==> config.mk <==
export PLATFORM = asap7
export DESIGN_NAME = proc_mem_arbiter
export DESIGN_NICKNAME = d
export VERILOG_FILES = /design/src/rtl/simple_proc_pkg.sv /design/src/rtl/arb_pick.sv /design/src/rtl/proc_mem_arbiter.sv
export SDC_FILE = /design/constraint.sdc
export NUM_CORES = 1
export LEC_CHECK = 0
export ABC_CLOCK_PERIOD_IN_PS = 320
export BUFFER_PORTS_ARGS = -buffer_cell BUFx2_ASAP7_75t_R
export CORE_ASPECT_RATIO = 0.6
export CORE_UTILIZATION = 34
export CORNER = BC
export CTS_BUF_LIST = BUFx16f_ASAP7_75t_R
export DETAILED_ROUTE_END_ITERATION = 16
export GPL_ROUTABILITY_DRIVEN = 0
export PLACE_DENSITY = 0.95
export SLEW_MARGIN = 20
export SYNTH_ARGS = -nofsm -noshare
export SYNTH_HDL_FRONTEND = slang
export SYNTH_SLANG_ARGS = --single-unit
==> constraint.sdc <==
# times in ps, capacitances in fF
create_clock -name clk -period 320 [get_ports clk]
set_input_delay 0 -clock clk [delete_from_list [all_inputs] [get_ports clk]]
set_output_delay 0 -clock clk [all_outputs]
set_load 5 [all_outputs]
==> src/rtl/simple_proc_pkg.sv <==
// Shared types and defaults for the processor/loader memory arbiter.
package simple_proc_pkg;
   localparam int WIDTH_DEF     = 32;
   localparam int ADDRSIZE_DEF  = 8;
   localparam int MAX_BURST_DEF = 4;

   typedef enum logic [1:0] {IDLE, OWN_A, OWN_B} arb_state_t;
   typedef enum logic {PORT_A, PORT_B} port_id_t;
endpackage

==> src/rtl/arb_pick.sv <==
// Combinational owner choice for a contested or fresh arbitration decision.
// ARB_FIXED_PRIO_EN selects fixed priority to port A; default is round-robin.
module arb_pick
   import simple_proc_pkg::*;
(
   input  logic     a_req,
   input  logic     b_req,
   input  port_id_t last_owner,
   output port_id_t winner
);

   always_comb begin
      winner = last_owner;
`ifdef ARB_FIXED_PRIO_EN
      if (a_req)      winner = PORT_A;
      else if (b_req) winner = PORT_B;
`else
      if (a_req && b_req) winner = (last_owner == PORT_A) ? PORT_B : PORT_A;
      else if (a_req)     winner = PORT_A;
      else if (b_req)     winner = PORT_B;
`endif
   end

endmodule

==> src/rtl/proc_mem_arbiter.sv <==
// Two-port (processor A / loader B) arbiter onto one single-port memory with burst limit.
// Define ARB_FIXED_PRIO_EN for fixed priority to port A instead of round-robin.
//
// state | meaning
// IDLE  | no owner, memory disabled
// OWN_A | port A drives the memory, a_gnt follows a_req
// OWN_B | port B drives the memory, b_gnt follows b_req
module proc_mem_arbiter
   import simple_proc_pkg::*;
#(
   parameter int WIDTH     = WIDTH_DEF,
   parameter int ADDRSIZE  = ADDRSIZE_DEF,
   parameter int MAX_BURST = MAX_BURST_DEF
) (
   input  logic                clk,
   input  logic                rst,
   input  logic                a_req,
   input  logic                a_we,
   input  logic [ADDRSIZE-1:0] a_addr,
   input  logic [WIDTH-1:0]    a_wdata,
   input  logic                b_req,
   input  logic                b_we,
   input  logic [ADDRSIZE-1:0] b_addr,
   input  logic [WIDTH-1:0]    b_wdata,
   output logic                a_gnt,
   output logic                b_gnt,
   output logic                a_rvalid,
   output logic                b_rvalid,
   output logic [WIDTH-1:0]    a_rdata,
   output logic [WIDTH-1:0]    b_rdata,
   output logic                mem_en,
   output logic                mem_we,
   output logic [ADDRSIZE-1:0] mem_addr,
   output logic [WIDTH-1:0]    mem_wdata,
   input  logic [WIDTH-1:0]    mem_rdata
);

   localparam logic [3:0] MAX_B = 4'(MAX_BURST);

   arb_state_t state, state_nxt;
   port_id_t   last_owner, last_nxt, pick;
   logic [3:0] cnt, cnt_nxt, cnt_inc;

   arb_pick u_pick (
      .a_req      (a_req),
      .b_req      (b_req),
      .last_owner (last_owner),
      .winner     (pick)
   );

   always_comb begin
      state_nxt = state;
      cnt_nxt   = cnt;
      last_nxt  = last_owner;
      a_gnt     = 1'b0;
      b_gnt     = 1'b0;
      mem_en    = 1'b0;
      mem_we    = 1'b0;
      mem_addr  = '0;
      mem_wdata = '0;
      cnt_inc   = (cnt >= MAX_B) ? cnt : cnt + 4'd1;
      unique case (state)
         IDLE: begin
            if (a_req || b_req) begin
               state_nxt = (pick == PORT_A) ? OWN_A : OWN_B;
               last_nxt  = pick;
               cnt_nxt   = '0;
            end
         end
         OWN_A: begin
            a_gnt     = a_req;
            mem_en    = a_req;
            mem_we    = a_we;
            mem_addr  = a_addr;
            mem_wdata = a_wdata;
            if (!a_req) begin
               state_nxt = b_req ? OWN_B : IDLE;
               if (b_req) begin
                  last_nxt = PORT_B;
                  cnt_nxt  = '0;
               end
            end else begin
               cnt_nxt = cnt_inc;
               // Limit reached: yield only if the picker hands the slot to B
               if (cnt_inc >= MAX_B && b_req && pick == PORT_B) begin
                  state_nxt = OWN_B;
                  last_nxt  = PORT_B;
                  cnt_nxt   = '0;
               end
            end
         end
         OWN_B: begin
            b_gnt     = b_req;
            mem_en    = b_req;
            mem_we    = b_we;
            mem_addr  = b_addr;
            mem_wdata = b_wdata;
            if (!b_req) begin
               state_nxt = a_req ? OWN_A : IDLE;
               if (a_req) begin
                  last_nxt = PORT_A;
                  cnt_nxt  = '0;
               end
            end else begin
               cnt_nxt = cnt_inc;
               if (cnt_inc >= MAX_B && a_req && pick == PORT_A) begin
                  state_nxt = OWN_A;
                  last_nxt  = PORT_A;
                  cnt_nxt   = '0;
               end
            end
         end
         default: state_nxt = IDLE;
      endcase
   end

   always_ff @(posedge clk) begin
      if (rst) begin
         state      <= IDLE;
         cnt        <= '0;
         last_owner <= PORT_B;
         a_rvalid   <= 1'b0;
         b_rvalid   <= 1'b0;
      end else begin
         state      <= state_nxt;
         cnt        <= cnt_nxt;
         last_owner <= last_nxt;
         a_rvalid   <= a_gnt & ~a_we;
         b_rvalid   <= b_gnt & ~b_we;
      end
   end

   assign a_rdata = mem_rdata;
   assign b_rdata = mem_rdata;

endmodule

==> run metrics, run 1 <==
unrepaired setup endpoints after global routing false; length of the first detailed-routing pass in iterations 2; number of cells traversed by the worst register-to-register path 5; first-pass GRT wire length around 850 um; starting DRC count in detailed routing 20; die outline area 90.9 um2; post-cts gate resize count 0; final setup violation count 0; Starting Density 0.349; Hold Violations, Final 0; CTS buffer count 3; hold path startpoint mem_rdata[17]; number of slew-limit violations in the final report 0; number of cells on the worst hold path 0; DIE HEIGHT 7.79 um; M3 wirelength from detailed routing roughly 220 um; nets in the synthesized netlist about 300; count of hold buffers inserted by post-cts repair 4; vias in the first global route between 1,500 and 2,000; library cell used as clock root buffer BUFx16f_ASAP7_75t_R; H-tree Lvls 1; worst slew pin tran roughly 81 ps; most common cell after layout, fill and taps aside BUFx2_ASAP7_75t_R; CP arrival 201 ps; Diodes inserted 0; r2r setup slk 128 ps; startpoint of the worst register-to-register path state[0]; ratio of final minimum period to clock period 0.627; critical path data required time between 300 and 400 ps; wire length the detailed router placed on M2 ~180 um; total number of clock tree sinks 9; # Post-CTS Setup Buffers 0; number of synthesis warnings 1; GRT overflow 0; RR Endpoint last_owner; TNS Setup 0 ps; Startpoint Class flop; clock latency on the worst-skew pair roughly 27 ps; row count 21; number of instances in the synthesized netlist between 150 and 200; CTS tree built; number of distinct library cells after synthesis 26; worst setup path class flop to output pin; Worst Hold End a_rdata[17]; worst rel slew slack 0.746; Seq cells post-synth 9; placed instance area between 20 and 25 um2; Max Buffers Root-to-Sink 2; routed length on M4 approximately 83 um; final design instance area without fill 25.3 um2; pwr dens approximately 15,000 mW/mm2; DRC viols 0; post-DR wirelength/cell 2.02 um; maximum number of pins on one net before global-route repair 42; count of antenna-violating nets left after detailed routing 0; max-cap check violation count 0; Core ar. around 55 um2; area growth from synthesis to layout 33.1%; outcome finished, final reports clean; sequential area share after synthesis 0.138; mean instance size in the synthesized netlist 0.104 um2; Min Clock Period, post-route approximately 200 ps; final-stage net count around 370; worst clock skew 1.17 ps; most used cells in the layout excluding fill and tap cells BUFx2_ASAP7_75t_R (135), AO22x1_ASAP7_75t_R (41), INVx1_ASAP7_75t_R (13); number of ports placed on the die boundary approximately 230; class of the tightest hold or removal check input pin to output pin; buffers added on ports 131; DPL Wire Length between 400 and 500 um; proportion of layout cells with a drive suffix above 1 0.626; die width ~12 um; element type at the critical path end output pin; reported leakage power 14.7 nW; clock transition time at the flip-flop clock pins of the worst setup and hold paths approximately 6.3 ps; Worst VDD drop between 4 and 5 mV; cell area after synthesis 19.0 um2; Design Power between 300 and 400 uW; fmax between 4000 and 5000 MHz; highest fanout seen on the critical path 41; via count of the routed design between 1,500 and 2,000; vias per std cell between 6 and 7; Total Routing Usage GR 0.0734; Detailed Route WL just under 600 um
-- flip-flops by register name (all words and copies together), names as in the netlist --
name,count
a_rvalid,1
b_rvalid,1
cnt,4
last_owner,1
state,2
-- report_power, final --
group / switching (mW) / internal (mW) / leakage (nW) / total (mW)
sequential: 0.00879 / 0.0498 / 1.45 / 0.0586
combinational: 0.128 / 0.0940 / 12.3 / 0.222
clock: 0.0234 / 0.0859 / 0.995 / 0.109
-- layer usage --
layer | track usage | vias to the layer above | share of wire
M2 | 0.129 | 857 | 0.30
M1 | - | 703 | -
M5 | 0.0392 | 45 | 0.14
M3 | 0.130 | 196 | 0.37
M7 | 0 | - | 0
M4 | 0.0481 | 129 | 0.14
M6 | 0.0292 | 0 | 0.038
-- through the flow --
stage | std cells | setup WS, ps | hold slack [ps] | util
after global routing | 288 | 111 | 0.167 | 0.465
final | 288 | 119 | 0.151 | 0.465
after detailed placement | 280 | 126 | 0.149 | 0.441
after global placement | 280 | 129 | 0.149 | 0.441
after CTS | 288 | 119 | 0.149 | 0.465
after floorplan | 183 | 145 | 3.60 | -
-- area by class of cell --
type,count,area [um2]
clock buffers,3,0.962
flip-flops and latches,9,2.62
well taps,42,1.22
multi-input cells,84,9.96
fillers,279,29.2
inverters,14,0.671
clock inverters,1,0.0437
repair buffers,135,9.84
-- synthesized netlist by cell type (all sizes together) --
cell type,count,area (um2)
BUF,76,5.77
AO22,42,5.53
INV,14,0.671
DFFHQN,9,2.62
AO21,6,0.525
NAND2,5,0.437
OR3,5,0.496
AND2,4,0.350
AOI21,4,0.467
OAI21,3,0.350
OR2,3,0.262
OR4,3,0.306
AND3,2,0.175
NAND3,2,0.452
NOR2,2,0.175
AO221,1,0.160
AO222,1,0.175
OA21,1,0.102
-- worst max path at each step --
stage / startpoint / endpoint / cells past startpoint
finish: state[0] / mem_wdata[28] / 3
global route: state[1] / mem_wdata[20] / 4
CTS: state[0] / mem_wdata[13] / 3
detailed placement: state[0] / last_owner / 5
global placement: state[0] / last_owner / 5
floorplan: state[0] / last_owner / 7
-- cell families after synthesis --
family	after synthesis	share of synthesized area
AND/OR/NAND/NOR	26	0.139
buffers and inverters	90	0.339
AO/OA/AOI/OAI	58	0.384
flip-flops	9	0.138
-- worst max-delay path: stages (launching register included) --
cell,delay [ps]
DFFHQNx1_ASAP7_75t_R,63
AND2x2_ASAP7_75t_R,53
AO22x1_ASAP7_75t_R,30
BUFx2_ASAP7_75t_R,20
No activity file was read; power rests on OpenSTA's default activity.
==> inputs of run 2 (changes only) <==
--- a/config.mk
+++ b/config.mk
@@ -5,15 +5,16 @@
 export SDC_FILE = /design/constraint.sdc
 export NUM_CORES = 1
 export LEC_CHECK = 0
-export ABC_CLOCK_PERIOD_IN_PS = 320
+export ABC_AREA = 1
+export ABC_CLOCK_PERIOD_IN_PS = 210
 export BUFFER_PORTS_ARGS = -buffer_cell BUFx2_ASAP7_75t_R
 export CORE_ASPECT_RATIO = 0.6
-export CORE_UTILIZATION = 34
+export CORE_UTILIZATION = 32
 export CORNER = BC
 export CTS_BUF_LIST = BUFx16f_ASAP7_75t_R
 export DETAILED_ROUTE_END_ITERATION = 16
 export GPL_ROUTABILITY_DRIVEN = 0
-export PLACE_DENSITY = 0.95
+export PLACE_DENSITY = 0.94
 export SLEW_MARGIN = 20
 export SYNTH_ARGS = -nofsm -noshare
 export SYNTH_HDL_FRONTEND = slang
==> constraint.sdc (replaced) <==
# times in ps, capacitances in fF
create_clock -name clk -period 210 [get_ports clk]
set_input_delay 0 -clock clk [delete_from_list [all_inputs] [get_ports clk]]
set_output_delay 0 -clock clk [all_outputs]
set_load 5 [all_outputs]
==> run 2 against run 1 <==
  * Global-route usage fell by 0.39 points
  * Clock power rose by 55%
  * Clock-buffer cell count did not move
  * Core utilization fell by 0.099 points
  * Flip-flop and latch count did not move
  * Largest cell class unchanged
  * Sequential share of layout area fell by 0.26 points
  * Synthesized cell count fell by 0.55%
  * Worst hold slack barely moved
  * Power rose to 2.7 times the previous value
  * Worst setup slack got worse by 110 ps
  * Highest routed layer unchanged
  * Die area rose by 4.9%
  * Area after synthesis did not move
==> run metrics, run 2 <==
Starting Density 0.340 (-0.00954); Min Clock Period, post-route 204 ps; most area-hungry cell type in the Yosys netlist AO22x1_ASAP7_75t_R; max-cap check violation count 0 (unchanged); vias per std cell 6.46 (-3.6%); M4 Use GR 0.0409 (-0.00721); CTS buffer count 3 (unchanged); die width 12.0 um (+2.5%); max FFs per register 4 (unchanged); Diodes inserted 0 (unchanged); crit path setup slack, layout 6.11 ps (-113 ps); most common cell after layout, fill and taps aside BUFx2_ASAP7_75t_R; Total Routing Usage GR 0.0695 (-0.00387); sequential area share after synthesis 0.138 (unchanged); number of cells traversed by the worst register-to-register path 8 (+3); M3 track demand over resource 0.123 (-0.00780); hold path startpoint mem_rdata[1]; Top FF cell, synth DFFHQNx1_ASAP7_75t_R; final-stage net count 370 (+1.4%); first-pass GRT wire length 841 um (-1.2%); TNS Setup 0 ps (unchanged); DIE HEIGHT 7.97 um (+2.3%); critical path data required time 210 ps (-110 ps); number of distinct library cells after synthesis 24 (-7.7%); unrepaired setup endpoints after global routing false; number of inserted filler cells in the final layout 292 (+4.7%); placed instance area 24.7 um2 (+2.7%); Max Buffers Root-to-Sink 2 (unchanged); GRT overflow 0 (unchanged); final non-filler cell total 293 (+1.7%); number of slew-limit violations in the final report 0 (unchanged); Most flops, register cnt; leading cell type by number of instances after synthesis BUFx2_ASAP7_75t_R; number of synthesis warnings 1 (unchanged); clock transition time at the flip-flop clock pins of the worst setup and hold paths 6 ps (about the same); post-DR wirelength/cell 2.00 um (-1.4%); Worst Hold End b_rdata[1]; pwr dens 41,200 mW/mm2 (+170%); worst slack, placed 31.2 ps (-94.6 ps); registers with the most flip-flops cnt (4), state (2); outcome finished, final reports clean; total number of clock tree sinks 9 (unchanged); final design instance area without fill 26.0 um2 (+2.6%); DPL Wire Length 499 um (+0.24%); vias in the first global route 1,957 (+1.7%); CTS tree built; global routing's busiest layer M2; class of the tightest hold or removal check input pin to output pin; # Post-CTS Setup Buffers 0 (unchanged); total placed cells including tap cells 285 (+1.8%); clock latency on the worst-skew pair 27 ps (about the same); worst clock skew 1.11 ps (-0.0570 ps); reported leakage power 15.4 nW (+4.5%); number of cells on the worst hold path 0 (unchanged); highest fanout seen on the critical path 40 (-2.4%); fmax roughly 5000 MHz; Core ar. 56.0 um2 (+2.8%); buffers added on ports 131 (unchanged); nets in the synthesized netlist 300 (-0.33%); library cell used as clock root buffer BUFx16f_ASAP7_75t_R; proportion of layout cells with a drive suffix above 1 0.633 (+0.00745); area growth from synthesis to layout 36.6%; startpoint of the worst register-to-register path state[1]; CP arrival 204 ps (+3 ps); count of antenna-violating nets left after detailed routing 0 (unchanged); Seq cells post-synth 9 (unchanged); row count 21 (unchanged); FFs w/ async S/R, synth 0 (unchanged); die outline area 95.3 um2 (+4.9%); worst rel slew slack 0.791 (+0.0447); largest cells by area after synthesis AO22x1_ASAP7_75t_R (28%), BUFx2_ASAP7_75t_R (28%), DFFHQNx1_ASAP7_75t_R (14%); Startpoint Class flop; element type at the critical path end output pin; Hold Violations, Final 0 (unchanged); starting DRC count in detailed routing 28 (+40%); length of the first detailed-routing pass in iterations 2 (unchanged); maximum number of pins on one net before global-route repair 43 (+2.4%); RR Endpoint cnt[2]; most used cells in the layout excluding fill and tap cells BUFx2_ASAP7_75t_R (135), AO22x1_ASAP7_75t_R (41), INVx1_ASAP7_75t_R (11); ranking of synthesized cells by instance count BUFx2_ASAP7_75t_R (72), AO22x1_ASAP7_75t_R (41), INVx1_ASAP7_75t_R (11); cell area after synthesis 19.0 um2 (unchanged); r2r setup slk 32 ps (-96 ps); share of the core filled with cells 0.464 (-0.000987); H-tree Lvls 1 (unchanged); share of the synthesized area in the top cell type 0.283 (unchanged); Detailed Route WL 585 um (+0.34%); DRC viols 0 (unchanged); worst setup path class flop to output pin; via count of the routed design 1,892 (-2.0%); ratio of final minimum period to clock period 0.971; final setup violation count 0 (unchanged); mean instance size in the synthesized netlist 0.105 um2 (+0.55%); worst slew pin tran 66.9 ps (-14.3 ps); M2 demand-to-capacity share in global routing 0.132 (+0.00239); number of instances in the synthesized netlist 182 (-0.55%); Worst VDD drop 11.8 mV (+170%); number of ports placed on the die boundary 228 (unchanged)
[run 2: cell types whose count changed after synthesis, sizes merged, moves of 3 or more]
cell	before	now
NOR2	2	10
OR4	3	0
BUF	76	73
NAND2	5	11
OR3	5	0
[run 2: repair_timing]
| action | CTS | global route |
|---|---|---|
| gates resized for setup | 0 | 0 |
| hold buffers | 4 | 0 |
| setup endpoints to repair | 0 | 0 |
| endpoints found under the hold margin | 5 | 0 |
[run 2: layer usage]
| layer | wire length (um) | up-vias |
|---|---|---|
| M6 | 24 | 0 |
| M1 | - | 699 |
| M2 | 169 | 842 |
| M4 | 98 | 125 |
| M5 | 95 | 58 |
| M3 | 197 | 168 |
| M7 | 0 | - |
[run 2: cells by family after synthesis]
kind of cell,synth area share
AO/OA/AOI/OAI,0.364
XOR/XNOR,0.0169
buffers and inverters,0.316
flip-flops,0.138
AND/OR/NAND/NOR,0.165
[run 2: power by group]
| group | internal [mW] | switching [mW] | leakage [nW] | total [mW] |
|---|---|---|---|---|
| logic | 0.310 | 0.480 | 12.9 | 0.790 |
| clock network | 0.131 | 0.0372 | 1.01 | 0.169 |
| registers | 0.0927 | 0.0182 | 1.45 | 0.111 |
| total | 0.534 | 0.535 | 15.4 | 1.07 |
[run 2: area by class of cell]
| cell class | instances | area (um2) | share of cell area |
|---|---|---|---|
| well taps | 42 | 1.22 | 0.0471 |
| flip-flops and latches | 9 | 2.62 | 0.101 |
| clock buffers | 3 | 0.962 | 0.0370 |
| clock inverters | 1 | 0.0583 | 0.00224 |
| inverters | 13 | 0.627 | 0.0241 |
| multi-input cells | 87 | 10.4 | 0.400 |
| repair buffers | 138 | 10.1 | 0.389 |
[run 2: per-stage QoR]
stage	total power, mW	hold WS [ps]
final	1.07	0.142
after global routing	1.10	0.173
after CTS	1.08	0.149
after detailed placement	0.905	0.149
after global placement	0.896	0.149
after floorplan	0.762	-5.27
[run 2: worst max path at each step]
| stage | depth (start not counted) | endpoint | start | slack, ps |
|---|---|---|---|---|
| floorplan | 8 | cnt[0] | state[1] | 34 |
| global placement | 8 | cnt[0] | state[1] | 37 |
| detailed placement | 8 | cnt[2] | state[1] | 31 |
| CTS | 6 | mem_addr[1] | state[1] | 10 |
| global route | 6 | mem_addr[1] | state[1] | 2 |
| finish | 6 | mem_addr[1] | state[1] | 6 |
[run 2: critical path, stage by stage, from the launching register on]
cell                  delay [ps]
DFFHQNx1_ASAP7_75t_R          47
INVx4_ASAP7_75t_R             13
NAND2x2_ASAP7_75t_R           15
INVx1_ASAP7_75t_R             10
BUFx3_ASAP7_75t_R             26
AO22x1_ASAP7_75t_R            32
BUFx2_ASAP7_75t_R             20
==> inputs of run 3 (changes only) <==
--- a/config.mk
+++ b/config.mk
@@ -6,15 +6,17 @@
 export NUM_CORES = 1
 export LEC_CHECK = 0
 export ABC_AREA = 1
-export ABC_CLOCK_PERIOD_IN_PS = 210
 export BUFFER_PORTS_ARGS = -buffer_cell BUFx2_ASAP7_75t_R
+export CELL_PAD_IN_SITES_DETAIL_PLACEMENT = 1
+export CELL_PAD_IN_SITES_GLOBAL_PLACEMENT = 1
 export CORE_ASPECT_RATIO = 0.6
-export CORE_UTILIZATION = 32
+export CORE_UTILIZATION = 19
 export CORNER = BC
 export CTS_BUF_LIST = BUFx16f_ASAP7_75t_R
 export DETAILED_ROUTE_END_ITERATION = 16
 export GPL_ROUTABILITY_DRIVEN = 0
-export PLACE_DENSITY = 0.94
+export PLACE_DENSITY = 0.93
+export SETUP_SLACK_MARGIN = 40.0
 export SLEW_MARGIN = 20
 export SYNTH_ARGS = -nofsm -noshare
 export SYNTH_HDL_FRONTEND = slang
==> run 3 against run 2 <==
  * Critical path depth unchanged
  * Clock-buffer cell count did not move
  * Core utilization is 16 points lower
  * Clock power barely moved
  * Routed wire length grew 29%
  * Combinational power is 32% higher
  * Maximum frequency increased by 16%
  * Cell count increased by 11%
  * Sequential power rose by 4%
  * Via count increased by 7.0%
  * Register-to-register slack improved by 4 ps
  * Flip-flop and latch count stayed put
==> run metrics, run 3 (synthesized netlist as in run 2, its figures left out) <==
outcome finished, final reports clean; clock latency on the worst-skew pair 27 ps (about the same); Starting Density 0.196 (-0.144); CP peak stage delay 46 ps (about the same); highest fanout seen on the critical path 10 (-75%); die outline area 145 um2 (+53%); DRC viols 0 (unchanged); reported leakage power 19.7 nW (+28%); most common cell after layout, fill and taps aside BUFx2_ASAP7_75t_R; CTS tree built; number of ports placed on the die boundary 228 (unchanged); buffers added on ports 131 (unchanged); worst rel slew slack 0.867 (+0.0754); DPL Wire Length 536 um (+7.4%); DIE HEIGHT 9.75 um (+22%); Diodes inserted 0 (unchanged); final hold slack 0.151 ps (+0.00898 ps); Detailed Route WL 752 um (+29%); most used cells in the layout excluding fill and tap cells BUFx2_ASAP7_75t_R (100), BUFx3_ASAP7_75t_R (39), AO22x1_ASAP7_75t_R (33); GRT overflow 0 (unchanged); Startpoint Class flop; post-DR wirelength/cell 2.32 um (+16%); number of slew-limit violations in the final report 0 (unchanged); CP arrival 176 ps (-28 ps); first-pass GRT wire length 1090 um (+30%); Total Routing Usage GR 0.0601 (-0.00946); via count of the routed design 2,024 (+7.0%); Core ar. 97.2 um2 (+73%); element type at the critical path end output pin; Most flops, register cnt; ratio of final minimum period to clock period 0.839 (-0.132); library cell used as clock root buffer BUFx16f_ASAP7_75t_R; worst setup path class flop to output pin; cell with the largest stage delay on the worst path DFFHQNx1_ASAP7_75t_R; length of the first detailed-routing pass in iterations 3 (+1); max-cap check violation count 0 (unchanged); count of antenna-violating nets left after detailed routing 0 (unchanged); clock transition time at the flip-flop clock pins of the worst setup and hold paths 6 ps (about the same); unrepaired setup endpoints after global routing true; final-stage net count 387 (+4.6%); final setup violation count 0 (unchanged); Max Buffers Root-to-Sink 2 (unchanged); starting DRC count in detailed routing 21 (-25%); worst clock skew 1.08 ps (-0.0258 ps); total placed cells including tap cells 298 (+4.6%); total number of clock tree sinks 9 (unchanged); Worst VDD drop 5.22 mV (-56%); worst slack, placed 26.7 ps (-4.51 ps); final non-filler cell total 324 (+11%); crit path setup slack, layout 33.8 ps (+27.7 ps); proportion of layout cells with a drive suffix above 1 0.701 (+0.0680); Min Clock Period, post-route 176 ps (-27.7 ps); vias in the first global route 2,100 (+7.3%); pwr dens 44,500 mW/mm2 (+8.1%); fmax 5680 MHz (+16%); registers with the most flip-flops cnt (4), state (2); critical path data required time 210 ps (about the same); CTS buffer count 3 (unchanged); cell mode on critical path INVx4_ASAP7_75t_R; maximum number of pins on one net before global-route repair 22 (-49%); critical path cell sequence INVx4, NAND2x2, INVx4, BUFx6f, AO22x1, BUFx3; class of the tightest hold or removal check input pin to output pin; vias per std cell 6.25 (-3.3%); TNS Setup 0 ps (unchanged); worst slew pin tran 42.7 ps (-24.1 ps); Hold Violations, Final 0 (unchanged); H-tree Lvls 1 (unchanged); die width 14.9 um (+25%); share of the core filled with cells 0.306 (-0.157); max FFs per register 4 (unchanged); area growth from synthesis to layout 56.4%; row count 28 (+33%)
==> run 3: per-stage QoR <==
| stage | power (mW) | area (um2) |
|---|---|---|
| floorplan | 0.763 | 19.0 |
| global placement | 0.897 | 25.0 |
| detailed placement | 0.908 | 25.0 |
| CTS | 1.28 | 28.9 |
| global route | 1.37 | 29.8 |
| finish | 1.32 | 29.8 |
==> run 3: cell type report <==
| cell class | count | area (um2) |
|---|---|---|
| clock buffers | 3 | 0.962 |
| clock inverters | 1 | 0.0437 |
| fillers | 574 | 67.4 |
| inverters | 13 | 0.671 |
| multi-input cells | 87 | 10.7 |
| flip-flops and latches | 9 | 2.64 |
| well taps | 56 | 1.63 |
| repair buffers | 155 | 13.1 |
==> run 3: worst paths after layout <==
| path | start | to | slack [ps] | cells after the start |
|---|---|---|---|---|
| hold / removal | mem_rdata[18] | a_rdata[18] | 0.2 | 0 |
| setup reg to reg | state[1] | state[0] | 36 | 9 |
| hold reg to reg | cnt[3] | cnt[3] | 47 | 1 |
| setup / recovery | state[1] | mem_wdata[23] | 34 | 6 |
==> run 3: metal layers <==
metal,wire length (um),share of wire,track usage
M7,0,0,0
M2,249,0.33,0.110
M6,18,0.024,0.0150
M3,316,0.42,0.111
M5,88,0.12,0.0396
M4,78,0.10,0.0264
==> run 3: power by group <==
group / switching (mW) / leakage, nW / total (mW) / internal [mW]
logic: 0.550 / 17.3 / 1.04 / 0.492
registers: 0.0212 / 1.49 / 0.115 / 0.0939
clock network: 0.0357 / 0.995 / 0.167 / 0.131
total: 0.607 / 19.7 / 1.32 / 0.717
==> run 3: timing repair <==
| item | 4_1_cts | 5_1_grt |
|---|---|---|
| hold endpoints to repair | 5 | 0 |
| setup buffers | 9 | 3 |
| pin swaps | 12 | 5 |
| gates cloned | 5 | 1 |
| gates resized for setup | 71 | 16 |
| hold buffers | 4 | 0 |
| setup endpoints to repair | 48 | 48 |
==> run 3: worst max-delay path: cells and delay by family, from the launching register on <==
kind | cells | cell delay, ps
buffers and inverters | 4 | 60
AO/OA/AOI/OAI | 1 | 20
flip-flops | 1 | 46
AND/OR/NAND/NOR | 1 | 17
